File: config.mk
export PLATFORM = ihp-sg13g2
export DESIGN_NAME = lmsm_sequencer
export DESIGN_NICKNAME = d
export VERILOG_FILES = /design/src/rtl/risc_pkg.sv /design/src/rtl/lmsm_prio_enc.sv /design/src/rtl/lmsm_sequencer.sv
export SDC_FILE = /design/constraint.sdc
export NUM_CORES = 1
export LEC_CHECK = 0
export BUFFER_PORTS_ARGS = -buffer_cell sg13g2_buf_2
export CORE_ASPECT_RATIO = 0.75
export CORE_MARGIN = 22
export CORE_UTILIZATION = 45
export DETAILED_ROUTE_END_ITERATION = 10
export PLACE_DENSITY_LB_ADDON = 0.2
export SLEW_MARGIN = 20
export SYNTH_ARGS = -nofsm -noshare
export SYNTH_HDL_FRONTEND = slang
export SYNTH_SLANG_ARGS = --single-unit
File: constraint.sdc
create_clock -name clk -period 1.1 [get_ports clk]
set_input_delay 0.165 -clock clk [delete_from_list [all_inputs] [get_ports clk]]
set_output_delay 0.165 -clock clk [all_outputs]
set_load 0.1 [all_outputs]
File: src/rtl/risc_pkg.sv
// Shared opcodes, widths and the LM/SM sequencer state type.
package risc_pkg;

  localparam int ADDR_W = 16;
  localparam int MASK_W = 8;
  localparam int REG_W  = 3;

  localparam logic [3:0] OPC_LM = 4'b1100;
  localparam logic [3:0] OPC_SM = 4'b1101;

  typedef enum logic {
    IDLE  = 1'b0,
    ISSUE = 1'b1
  } lmsm_state_t;

  // True for either multi-register memory opcode
  function automatic logic is_lmsm(input logic [3:0] opc);
    return (opc == OPC_LM) || (opc == OPC_SM);
  endfunction

endpackage

File: src/rtl/lmsm_prio_enc.sv
// MSB-first priority encoder: mask bit 7 maps to register 0, bit 0 to register 7.
module lmsm_prio_enc
  import risc_pkg::*;
#(
  parameter int MASK_W = risc_pkg::MASK_W,
  parameter int REG_W  = risc_pkg::REG_W
) (
  input  logic [MASK_W-1:0] mask,
  output logic              any,
  output logic [REG_W-1:0]  idx,
  output logic              single
);

  // Scan upward so the highest set bit is the last to write idx
  always_comb begin
    idx = '0;
    for (int i = 0; i < MASK_W; i++) begin
      if (mask[i]) idx = REG_W'(MASK_W - 1 - i);
    end
  end

  assign any    = |mask;
  assign single = any && ((mask & (mask - MASK_W'(1))) == '0);

endmodule

File: src/rtl/lmsm_sequencer.sv
// LM/SM sequencer: expands one load/store-multiple into per-register micro-ops
// issued R0 first, stalling fetch/decode until the final micro-op is accepted.
module lmsm_sequencer
  import risc_pkg::*;
#(
  parameter int ADDR_W = risc_pkg::ADDR_W,
  parameter int MASK_W = risc_pkg::MASK_W,
  parameter int REG_W  = risc_pkg::REG_W
) (
  input  logic              clk,
  input  logic              rst,
  input  logic              start,
  input  logic [3:0]        opcode,
  input  logic [MASK_W-1:0] imm_mask,
  input  logic [ADDR_W-1:0] base_addr,
  input  logic              flush,
  input  logic              uop_ready,
  output logic              uop_valid,
  output logic              uop_is_load,
  output logic [REG_W-1:0]  uop_reg,
  output logic [ADDR_W-1:0] uop_addr,
  output logic              uop_last,
  output logic              stall,
  output logic              done
);

  lmsm_state_t       r_state;
  logic [MASK_W-1:0] r_mask;
  logic [ADDR_W-1:0] r_addr;
  logic              r_is_load;
  logic              r_done;

  logic              w_any;
  logic [REG_W-1:0]  w_idx;
  logic              w_single;
  logic              w_accept;
  logic              w_launch;
  logic              w_empty_op;
  logic [MASK_W-1:0] w_clr;

  lmsm_prio_enc #(
    .MASK_W (MASK_W),
    .REG_W  (REG_W)
  ) u_enc (
    .mask   (r_mask),
    .any    (w_any),
    .idx    (w_idx),
    .single (w_single)
  );

  assign w_accept   = (r_state == ISSUE) && uop_ready;
  assign w_launch   = (r_state == IDLE) && start && is_lmsm(opcode) && (imm_mask != '0);
  assign w_empty_op = (r_state == IDLE) && start && is_lmsm(opcode) && (imm_mask == '0);
  // One-hot of the mask bit belonging to the register being issued
  assign w_clr      = MASK_W'(1) << (REG_W'(MASK_W - 1) - w_idx);

  // FSM with mask/address bookkeeping; flush overrides start and handshake
  always_ff @(posedge clk) begin
    if (rst) begin
      r_state   <= IDLE;
      r_mask    <= '0;
      r_addr    <= '0;
      r_is_load <= 1'b0;
      r_done    <= 1'b0;
    end else begin
      r_done <= 1'b0;
      if (flush) begin
        r_state <= IDLE;
        r_mask  <= '0;
      end else begin
        case (r_state)
          IDLE: begin
            if (w_launch) begin
              r_mask    <= imm_mask;
              r_addr    <= base_addr;
              r_is_load <= (opcode == OPC_LM);
              r_state   <= ISSUE;
            end else if (w_empty_op) begin
              r_done <= 1'b1;
            end
          end
          ISSUE: begin
            if (w_accept) begin
              r_mask <= r_mask & ~w_clr;
              r_addr <= r_addr + ADDR_W'(1);
              if (w_single || !w_any) begin
                r_state <= IDLE;
                r_done  <= 1'b1;
              end
            end
          end
          default: r_state <= IDLE;
        endcase
      end
    end
  end

  // Output muxing: micro-op fields are zeroed whenever no micro-op is present
  always_comb begin
    uop_valid   = (r_state == ISSUE);
    uop_is_load = uop_valid ? r_is_load : 1'b0;
    uop_reg     = uop_valid ? w_idx     : '0;
    uop_addr    = uop_valid ? r_addr    : '0;
    uop_last    = uop_valid ? w_single  : 1'b0;
    stall       = (r_state == ISSUE) || w_launch;
    done        = r_done;
  end

endmodule

* After elaboration in Yosys (flattened, before gate mapping)
Cells that the tools add are included. Widths: inputs -> output; s select.
Cells by class: add/sub/neg operators 3, shift-type cells 1, reduce and logical (&&, ||, !) cells 18, multiplexer cells 27, eq/ne operators 4, bitwise logic cells 5
Operators by type and width (number):
- $mux 16 | 3
- $pmux 16 s2 | 1
- $mux 3 | 9
- $add 16x1->16 const B | 1
- $and 8x8->8 | 2
- $logic_not 8->1 | 2
- $mux 8 | 2
- $pmux 8 s2 | 1
- $mux 1 | 9
- $eq 4x4->1 const B | 2
- $not 8->8 | 1
- $reduce_bool 8->1 | 1
- $reduce_or 8->1 | 1
- $shl 1x3->8 const A | 1
- $sub 8x1->8 const B | 1
- $logic_and 1x1->1 | 6
- $reduce_and 3->1 | 2
- $pmux 1 s2 | 2
- $logic_or 1x1->1 | 3
- $sub 3x3->3 const A | 1
- $ne 2x1->1 const B | 1
- $ne 2x2->1 const B | 1
- $not 1->1 | 2
- $reduce_and 2->1 | 1
- 2 further kinds | 2
Word-level totals: bits of input ports 33, bits in registers 27, output and inout bits 24, logic and storage cells 63

* Longest topological paths before layout
Gate-level depths: netlist (run 1).
depth in word-level cells 14, depth in mapped cells 8, mapped depth without buffers 5

* Hierarchy
A second synthesis (run 1) with hierarchy kept.
Unflattened totals: cell total of the unflattened synthesis 270, area, all modules 3608.7 um2
Modules (own cells, without submodules):
- lmsm_sequencer | seq. area each 1322.7 um2, cells each 248, instances 1, area each 3374.7 um2
- lmsm_prio_enc | seq. area each 0.0 um2, cells each 22, instances 1, area each 234.0 um2

* Worst setup path before layout (run 1)
No wires, ideal clock.
path type register -> output, start register r_state (netlist: uop_valid), end output port uop_reg[2], arrival time 1.932 ns, cell stages (with the launch flop) 6, slack -0.997 ns, cells stage by stage dfrbpq_1 -> buf_2 -> inv_1 -> buf_2 -> buf_1 -> nor3_1
Between the ends: word-level cells in the longest chain between the ends 1
RTL lines:
- from (decl) | RTL line lmsm_sequencer.sv:27 | lmsm_state_t r_state;
- from (signal assigned) | RTL line lmsm_sequencer.sv:60 | r_state <= IDLE;
- from (signal assigned) | RTL line lmsm_sequencer.sv:68 | r_state <= IDLE;
- from (signal assigned) | RTL line lmsm_sequencer.sv:77 | r_state <= ISSUE;
- $mux 3 | RTL line lmsm_sequencer.sv:102 | uop_reg = uop_valid ? w_idx : '0;
- to (decl) | RTL line lmsm_sequencer.sv:20 | output logic [REG_W-1:0] uop_reg,
Every way passes these cells.

* Final worst setup path (run 1)
start register r_mask[3], end output port uop_last
Between the ends: word-level cells in the longest chain between the ends 5, elaborated cells between the ends (all ways) 6, classes of those cells add/sub: 1; mux: 1; bitwise: 1; reduce/logical: 3
RTL lines:
- from (decl) | RTL line lmsm_sequencer.sv:28 | logic [MASK_W-1:0] r_mask;
- from (signal assigned) | RTL line lmsm_sequencer.sv:74 | r_mask <= imm_mask;
- from (signal assigned) | RTL line lmsm_sequencer.sv:84 | r_mask <= r_mask & ~w_clr;
- $sub 8x1->8 | RTL line lmsm_prio_enc.sv:23 | assign single = any && ((mask & (mask - MASK_W'(1))) == '0);
- $and 8x8->8 | RTL line lmsm_prio_enc.sv:23
- $logic_not 8->1 | RTL line lmsm_prio_enc.sv:23
- $logic_and 1x1->1 (*) | RTL line lmsm_prio_enc.sv:23
- $mux 1 (*) | RTL line lmsm_sequencer.sv:104 | uop_last = uop_valid ? w_single : 1'b0;
- to (decl) | RTL line lmsm_sequencer.sv:22 | output logic uop_last,
Mark *: on every way between the ends. The rest lies on a longest branch, timed or not.

==> results.json, run 1 <==
{
  "rows": 20,
  "clock_path_buffers": 2,
  "crit_type": "flop to output port",
  "num_tap_cells": 0,
  "drv_fanout": 0,
  "p_leak_nw": 177,
  "maxSlewViolCount": 0,
  "cts_buffers": 5,
  "worstMarginPinSlew_ns": 0.219,
  "cap_violations": 0,
  "syn_inst": 275,
  "timing.final.crit_share_pct": 116,
  "clkTransAtPathRegs_ns": 0.05,
  "hold_buffers": 0,
  "layout_common_cells": "buf_1, buf_2, o21ai_1, a21oi_1, tiehi",
  "syn_to_final_growth_pct": 61.7,
  "ant_nets": 0,
  "drt-metal2-wl_um": 5250,
  "io_buffers": 56,
  "clkSinkCount": 27,
  "synth_cell_types": 31,
  "cp.arrival_ns": 1.11,
  "hpwlAfterDp_um": 7780,
  "cts_root_buffer": "buf_4",
  "die_x_um": 148,
  "final.min_clock_period_ns": 1.28,
  "endpoint_kind": "output port",
  "ys_seq_area_share_pct": 36.3,
  "fin_tns_setup_ns": -0.466,
  "fmax_mhz": 783,
  "hp-class": "input pin to flop",
  "violations": "negative setup slack",
  "pre_cts_slack_ns": -0.0472,
  "remaining_drc_errors": 0,
  "ys.flop_type": "dfrbpq_1",
  "final_common_cell": "buf_1",
  "via_per_inst": 5.71,
  "num_io_pins": 57,
  "wirelength_um": 10100,
  "finalHoldViolations": 0,
  "fin_ws_ns": -0.177,
  "metal3_length_um": 4530,
  "dr.pass1.iters": 8,
  "num_vias": 2494,
  "gp_congestion": 0.507,
  "grt_pass1_wl_um": 15100,
  "die_h_um": 122,
  "dr_wl_metal4_um": 309,
  "avgSynthCellArea_um2": 13.3,
  "skew_ns": 0.00210,
  "register_area_mm2": 0.00134,
  "max_slew_margin_pct": 91.3,
  "dieArea_mm2": 0.0181,
  "drt-initial-drc-count": 165,
  "multi_input_area_mm2": 0.00226,
  "final_nets": 471,
  "design_power_total_mw": 1.96,
  "grt_pass1_vias": 2411,
  "grt.total_usage_pct": 7.34,
  "wl_per_cell_um": 23.1,
  "yosys_warnings": 1,
  "yosys_register_bits": 27,
  "cp_max_fo": 5,
  "antenna_found_initial": 0,
  "cts-htree-levels": 2,
  "hold_depth": 2,
  "core_mm2": 0.00784,
  "crit_required_ns": 0.94,
  "reg2reg_depth": 8,
  "syn-cell-area_mm2": 0.00365,
  "crit_path_start_kind": "flop",
  "cts_tree": "done",
  "fillers": 365,
  "start_util_pct": 46.6,
  "vdd_drop_max_mv": 11.8,
  "setup_viol": 4,
  "rsz0062_at_grt": "yes",
  "grt_max_degree": 9,
  "power.density_mw_per_mm2": 332,
  "diodes": 0,
  "grt_overflow": 0,
  "status": "complete, but fails checks",
  "clk_latency_ns": 0.20,
  "drive_above_1_share_pct": 34.8
}
[logic make-up after synthesis]
| logic type | count (synthesis) | synth area share, % |
|---|---|---|
| other cells | 1 | 0.199 |
| buf+inv | 25 | 6.32 |
| compound gates | 85 | 22.3 |
| flops | 27 | 36.3 |
| simple gates | 137 | 34.9 |
[Yosys cell counts (4+ instances only)]
master,instances,area [µm²]
a21oi_1,37,336
o21ai_1,37,336
dfrbpq_1,27,1320
and2_1,24,218
nand2_1,22,160
nor2_1,16,116
nand3_1,14,127
nor2b_1,12,109
nor3_1,10,90.7
inv_1,9,49.0
nand2b_1,9,81.6
buf_1,7,50.8
nand4_1,7,76.2
buf_2,5,45.4
or2_1,5,45.4
a221oi_1,4,58.1
and3_1,4,50.8
and4_1,4,58.1
[sequential cells by signal (all words and copies together) (netlist names)]
name / flops
r_is_load: 1
uop_valid: 1
done: 1
r_addr: 16
r_mask: 8
[metrics by stage]
stage	std cells	hold WS, ns	util, %	area [µm²]
after floorplan	301	0.264	-	4040
after global placement	412	0.283	67.1	5260
after detailed placement	412	0.285	67.1	5260
after CTS	422	0.155	70.5	5530
after global routing	437	0.146	75.3	5900
final	437	0.158	75.3	5900
[metal layers]
| metal | global-route usage, % | share of wire (%) |
|---|---|---|
| Metal5 | 0 | 0 |
| Metal4 | 0 | 3.1 |
| Metal3 | 11.9 | 45 |
| Metal2 | 18.4 | 52 |
[critical path: stages (launching register included)]
cell and delay (ns):
dfrbpq_2 0.21, buf_2 0.08, nor4_2 0.12, o21ai_1 0.09, o21ai_1 0.07, nand3_1 0.11
a21oi_2 0.12, buf_16 0.12
[path summary, 6_finish.rpt]
path	end	from	slack, ns
setup / recovery	uop_last	r_mask[3]	-0.18
hold / removal	r_addr[4]	rst	0.16
setup reg to reg	r_addr[3]	uop_valid	-0.01
hold reg to reg	r_is_load	r_is_load	0.30
[power by group]
group          switching, mW  total, mW  internal (mW)
registers            0.00705       1.35           1.34
clock network          0.233      0.405          0.172
logic                  0.111      0.209         0.0980
total                  0.351       1.96           1.61
[repair_timing]
item                       4_1_cts  5_1_grt
gates resized for setup         34       47
setup buffers                    6       17
pin swaps                        8       38
setup endpoints to repair       24       43
[cell type report]
class	instances	share of cell area, %
Tie cell	27	3.32
Clock inverter	1	0.0923
Multi-Input combinational cell	222	38.4
Sequential cell	27	22.7
Clock buffer	5	1.23
Timing Repair Buffer	146	33.1
Inverter	9	1.14
(Power assumes the default switching activity.)
==> run 2: changes to the inputs <==
PLACE_DENSITY = 0.69   (was unset)
PLACE_DENSITY_LB_ADDON = unset   (was 0.2)
TNS_END_PERCENT = 1   (was unset)
clock period = 1.6 ns   (was 1.1 ns; I/O delays follow)
==> run 2 against run 1 <==
Sequential power shrank 31%. Final cell count shrank 15%. Critical path type unchanged. Die area is the same. The run now ends clean. Register-to-register slack gained 0.28 ns. Utilization shrank 16 points. Via count shrank 14%. Cell area shrank 21%.
==> results.json, run 2 (synthesized netlist as in run 1, its figures left out) <==
{
  "final.min_clock_period_ns": 1.44,
  "num_vias": 2133,
  "syn_to_final_growth_pct": 27.5,
  "num_io_pins": 57,
  "endpoint_kind": "output port",
  "crit_type": "flop to output port",
  "ant_nets": 0,
  "cp_max_fo": 6,
  "hold_ws_ns": 0.223,
  "setup_viol": 0,
  "die_h_um": 122,
  "diodes": 0,
  "largest_reg_flops": 16,
  "layout_common_cells": "buf_2, o21ai_1, a21oi_1, dfrbpq_1, tiehi",
  "metal3_length_um": 4120,
  "clock_path_buffers": 2,
  "switching_share_pct": 17.1,
  "cts_tree": "done",
  "drv_fanout": 0,
  "cts_root_buffer": "buf_4",
  "p_leak_nw": 217,
  "final_common_cell": "buf_2",
  "cpLargestDelayFamily": "simple AND/OR/NAND/NOR gates",
  "skew_ns": 0.00272,
  "netSwitchingPower_mw": 0.224,
  "cp.arrival_ns": 1.20,
  "clkSinkCount": 27,
  "final_nets": 405,
  "remaining_drc_errors": 0,
  "wl_per_cell_um": 22.9,
  "reg.largest.list": "r_addr (16), r_mask (8)",
  "crit_chain": "nor4_2 -> o21ai_1 -> o21ai_1 -> nand3_1 -> a21oi_2 -> buf_16",
  "maxSlewViolCount": 0,
  "crit_buf_inv": 1,
  "drt-metal2-wl_um": 4290,
  "worstMarginPinSlew_ns": 0.358,
  "rsz0062_at_grt": "no",
  "clk_latency_ns": 0.20,
  "design_area_mm2": 0.00465,
  "grt_pass1_vias": 2287,
  "timing.final.crit_share_pct": 90.2,
  "dr.pass1.iters": 4,
  "power.density_mw_per_mm2": 281,
  "clockPowerShare_pct": 20.9,
  "cpPeakStageDelay_ns": 0.24,
  "fillers": 465,
  "dieArea_mm2": 0.0181,
  "wirelength_um": 8510,
  "drive_above_1_share_pct": 20.2,
  "postCtsSetupRepairBufs": 0,
  "cts_buffers": 5,
  "p_comb_share_pct": 8.2,
  "grt_pass1_wl_um": 13700,
  "dr_wl_metal4_um": 101,
  "num_tap_cells": 0,
  "hp-class": "input pin to flop",
  "regMostFlops": "r_addr",
  "start_util_pct": 46.6,
  "die_x_um": 148,
  "rows": 20,
  "clkTransAtPathRegs_ns": 0.05,
  "io_buffers": 56,
  "crit_required_ns": 1.36,
  "max_slew_margin_pct": 85.7,
  "drt-initial-drc-count": 86,
  "finalHoldViolations": 0,
  "core_mm2": 0.00784,
  "p_int_mw": 1.08,
  "cts-htree-levels": 2,
  "place_area_mm2": 0.00453,
  "hpwlAfterDp_um": 6910,
  "cap_violations": 0,
  "gp_congestion": 0.531,
  "vdd_drop_max_mv": 2.17,
  "grt_max_degree": 9,
  "seqPwrFrac_pct": 70.9,
  "crit_path_start_kind": "flop",
  "status": "completed",
  "worst_path_max_delay_cell": "nor4_2",
  "fmax_mhz": 693,
  "crit_top_cell": "o21ai_1",
  "antenna_found_initial": 0,
  "grt.total_usage_pct": 6.62,
  "grt_overflow": 0,
  "via_per_inst": 5.75
}
[run 2: changes by cell type in the layout (fill, tap and decap cells not counted), sizes merged]
cell / before / now
buf: 151 / 85
[run 2: worst min-delay path, stage by stage]
cell	delay (ns)
buf_2	0.06
nand3_1	0.05
o21ai_1	0.04
[run 2: what timing repair did]
action	4_1_cts	5_1_grt
hold buffers	0	0
endpoints found under the setup margin	0	5
resized for setup	0	9
[run 2: power groups by stage]
| stage | Sequential (mW) | Combinational, mW | Clock (mW) |
|---|---|---|---|
| 6_report | 0.927 | 0.107 | 0.274 |
| 5_1_grt | 0.925 | 0.118 | 0.313 |
| 4_1_cts | 0.926 | 0.105 | 0.287 |
| 3_5_place_dp | 0.940 | 0.105 | 0 |
| 3_3_place_gp | 0.940 | 0.105 | 0 |
| 2_1_floorplan | 0.940 | 0.0583 | 0 |
[run 2: final cells by class]
cell class	count	area (µm²)	area share, %
Sequential cell	27	1320	28.4
Clock buffer	5	72.6	1.56
Multi-Input combinational cell	222	2120	45.6
Timing Repair Buffer	80	882	19.0
Tie cell	27	196	4.21
Inverter	9	50.8	1.09
Clock inverter	1	5.44	0.117
[run 2: final timing paths]
kind | endpoint | depth (start not counted) | slack, ns | start
max reg2reg | r_addr[0] | 6 | 0.27 | uop_valid
max | uop_last | 6 | 0.16 | r_mask[1]
min reg2reg | r_is_load | 2 | 0.30 | r_is_load
min | r_mask[3] | 3 | 0.22 | imm_mask[3]
[run 2: routing by layer]
layer / track usage (%) / up-vias / part of all wire, %
Metal1: - / 1154 / -
Metal2: 15.7 / 958 / 50
Metal3: 11.4 / 21 / 48
Metal4: 0 / 0 / 1.2
Metal5: 0 / - / 0
[run 2: per-stage QoR]
| step | setup WS, ns | total power [mW] | util, % | cells | setup TNS, ns |
|---|---|---|---|---|---|
| after global placement | 0.210 | 1.05 | 57.8 | 365 | 0 |
| after global routing | 0.0394 | 1.36 | 59.4 | 371 | 0 |
| after CTS | 0.0232 | 1.32 | 58.8 | 371 | 0 |
| after detailed placement | 0.155 | 1.05 | 57.8 | 365 | 0 |
| final | 0.157 | 1.31 | 59.4 | 371 | 0 |
| after floorplan | -0.262 | 0.998 | - | 301 | -1.84 |
==> run 3: changes to the inputs <==
ABC_AREA = 1   (was unset)
PLACE_DENSITY = 0.7   (was 0.69)
==> run 3 against run 2 <==
Die area shrank 5.9%. Combinational power barely moved. Clock skew fell by 0.0013 ns. Critical path type unchanged. Highest routed layer unchanged. Utilization up 0.31 points. Sequential share of layout area is 2.9 points higher. Register-to-register slack got worse by 0.12 ns. Worst hold slack got worse by 0.0040 ns. Largest cell class unchanged.
==> results.json, run 3 <==
{
  "status": "completed",
  "power.density_mw_per_mm2": 303,
  "core_mm2": 0.00710,
  "start_util_pct": 46.9,
  "num_tap_cells": 0,
  "syn-cell-area_mm2": 0.00333,
  "cp.arrival_ns": 1.23,
  "clock_path_buffers": 2,
  "drt-metal2-wl_um": 3600,
  "wirelength_um": 7260,
  "crit_top_cell": "a21oi_1",
  "hp-class": "input pin to flop",
  "grt_overflow": 0,
  "grt_max_degree": 9,
  "avgSynthCellArea_um2": 12.4,
  "worstMarginPinSlew_ns": 0.220,
  "cap_violations": 0,
  "crit_chain": "inv_2 -> a21oi_1 -> nand4_1 -> nor2_1 -> inv_1 -> a21oi_1 -> buf_16",
  "yosys_warnings": 1,
  "finalHoldViolations": 0,
  "yosysTopAreaCell": "dfrbpq_1",
  "vdd_drop_max_mv": 3.22,
  "dr.pass1.iters": 4,
  "crit_required_ns": 1.36,
  "max_slew_margin_pct": 91.2,
  "cts-htree-levels": 2,
  "dr_wl_metal4_um": 107,
  "drt-initial-drc-count": 37,
  "timing.final.crit_share_pct": 92.1,
  "maxSlewViolCount": 0,
  "crit_buf_inv": 3,
  "grt_use_metal3_pct": 10.9,
  "fin_tns_setup_ns": 0,
  "cts_tree": "done",
  "grt.total_usage_pct": 5.91,
  "metal3_length_um": 3550,
  "ys.flop_type": "dfrbpq_1",
  "wl_per_cell_um": 19.6,
  "rows": 19,
  "final.min_clock_period_ns": 1.47,
  "cts_buffers": 5,
  "die_x_um": 143,
  "io_buffers": 56,
  "via_per_inst": 5.03,
  "worst_path_max_delay_cell": "dfrbpq_1",
  "synth.most_common_cell": "nand2_1",
  "grt_pass1_wl_um": 11300,
  "drv_fanout": 0,
  "dieArea_mm2": 0.0170,
  "drive_above_1_share_pct": 21.6,
  "multi_input_area_mm2": 0.00158,
  "regMostFlops": "r_addr",
  "die_h_um": 118,
  "setup_viol": 0,
  "use_metal2_pct": 12.9,
  "skew_ns": 0.00147,
  "design_power_total_mw": 1.29,
  "fillers": 433,
  "endpoint_kind": "output port",
  "antenna_found_initial": 0,
  "yosys_register_bits": 27,
  "netlist.area_leader.share_pct": 39.7,
  "crit_type": "flop to output port",
  "gp_congestion": 0.503,
  "clkSinkCount": 27,
  "num_io_pins": 57,
  "largest_reg_flops": 16,
  "reg.largest.list": "r_addr (16), r_mask (8)",
  "cpPeakStageDelay_ns": 0.23,
  "num_vias": 1865,
  "hpwlAfterDp_um": 6120,
  "p_leak_nw": 191,
  "fin_cells": 371,
  "final_nets": 405,
  "cts_root_buffer": "buf_4",
  "rsz0062_at_grt": "yes",
  "grt.busiest_layer": "Metal2",
  "cp_max_fo": 7,
  "ys_seq_area_share_pct": 39.7,
  "crit_path_start_kind": "flop",
  "cpLargestDelayFamily": "compound AO/OA/AOI/OAI gates",
  "synth_area_leaders": "dfrbpq_1, nand2_1, inv_1",
  "clk_latency_ns": 0.19,
  "grtUsagemetal4_pct": 0,
  "ant_nets": 0,
  "placed_cells": 359,
  "clkTransAtPathRegs_ns": 0.05,
  "remaining_drc_errors": 0,
  "fmax_mhz": 678,
  "synth_cell_types": 27,
  "syn_to_final_growth_pct": 27.2,
  "ys_top_cells_by_count": "nand2_1, inv_1, a21oi_1",
  "diodes": 0,
  "grt_pass1_vias": 1946,
  "r2r_setup_slack_ns": 0.15,
  "syn_inst": 269,
  "layout_common_cells": "nand2_1, buf_2, inv_1, a21oi_1, tiehi",
  "register_area_mm2": 0.00133
}
## run 3: cell types whose count changed in the layout (fill, tap and decap cells not counted), moves of 5 or more
cell     delta
inv_1      +46
nand2_1    +34
and2_1     -24
o21ai_1    -13
nand3_1    -10
a21oi_1     -8
buf_2       +8
nor2b_1     -7
nand4_1     -5
nor2_1      +5
or2_1       -5
## run 3: area by class of cell
class,instances,share of cell area (%)
Tie cell,27,4.63
Sequential cell,27,31.3
Timing Repair Buffer,79,17.7
Clock inverter,1,0.128
Multi-Input combinational cell,176,37.2
Inverter,56,7.28
Clock buffer,5,1.71
## run 3: timing repair
action,CTS,global route
setup buffers,0,6
setup endpoints to repair,0,2
hold buffers,0,0
resized for setup,0,2
## run 3: routing by layer
metal,part of all wire [%],up-vias
Metal5,0,-
Metal4,1.5,0
Metal3,49,33
Metal2,50,785
Metal1,-,1047
## run 3: worst paths after layout
check / start / to / cells past startpoint
setup / recovery: uop_valid / uop_last / 7
hold / removal: rst / r_addr[14] / 2
setup reg to reg: r_addr[1] / r_addr[13] / 9
hold reg to reg: r_addr[3] / r_addr[3] / 2
## run 3: logic make-up after synthesis
kind of cell,Yosys count,share of synthesized area (%)
simple gates,109,27.0
compound gates,66,19.7
buf+inv,65,12.9
flops,27,39.7
xor+xnor,1,0.436
other cells,1,0.218
## run 3: stage by stage
stage	setup slack (ns)	area [µm²]	hold WS [ns]	utilization, %
finish	0.126	4240	0.219	59.7
global route	-0.00696	4240	0.216	59.7
global placement	0.213	4110	0.284	57.9
floorplan	-0.265	3530	0.265	-
CTS	0.121	4190	0.215	59.0
detailed placement	0.139	4110	0.305	57.9
## run 3: report_power, final
part           internal (mW)  switching [mW]  total, mW
registers              0.924         0.00564      0.930
logic                 0.0442          0.0603      0.105
clock network          0.117           0.133      0.251
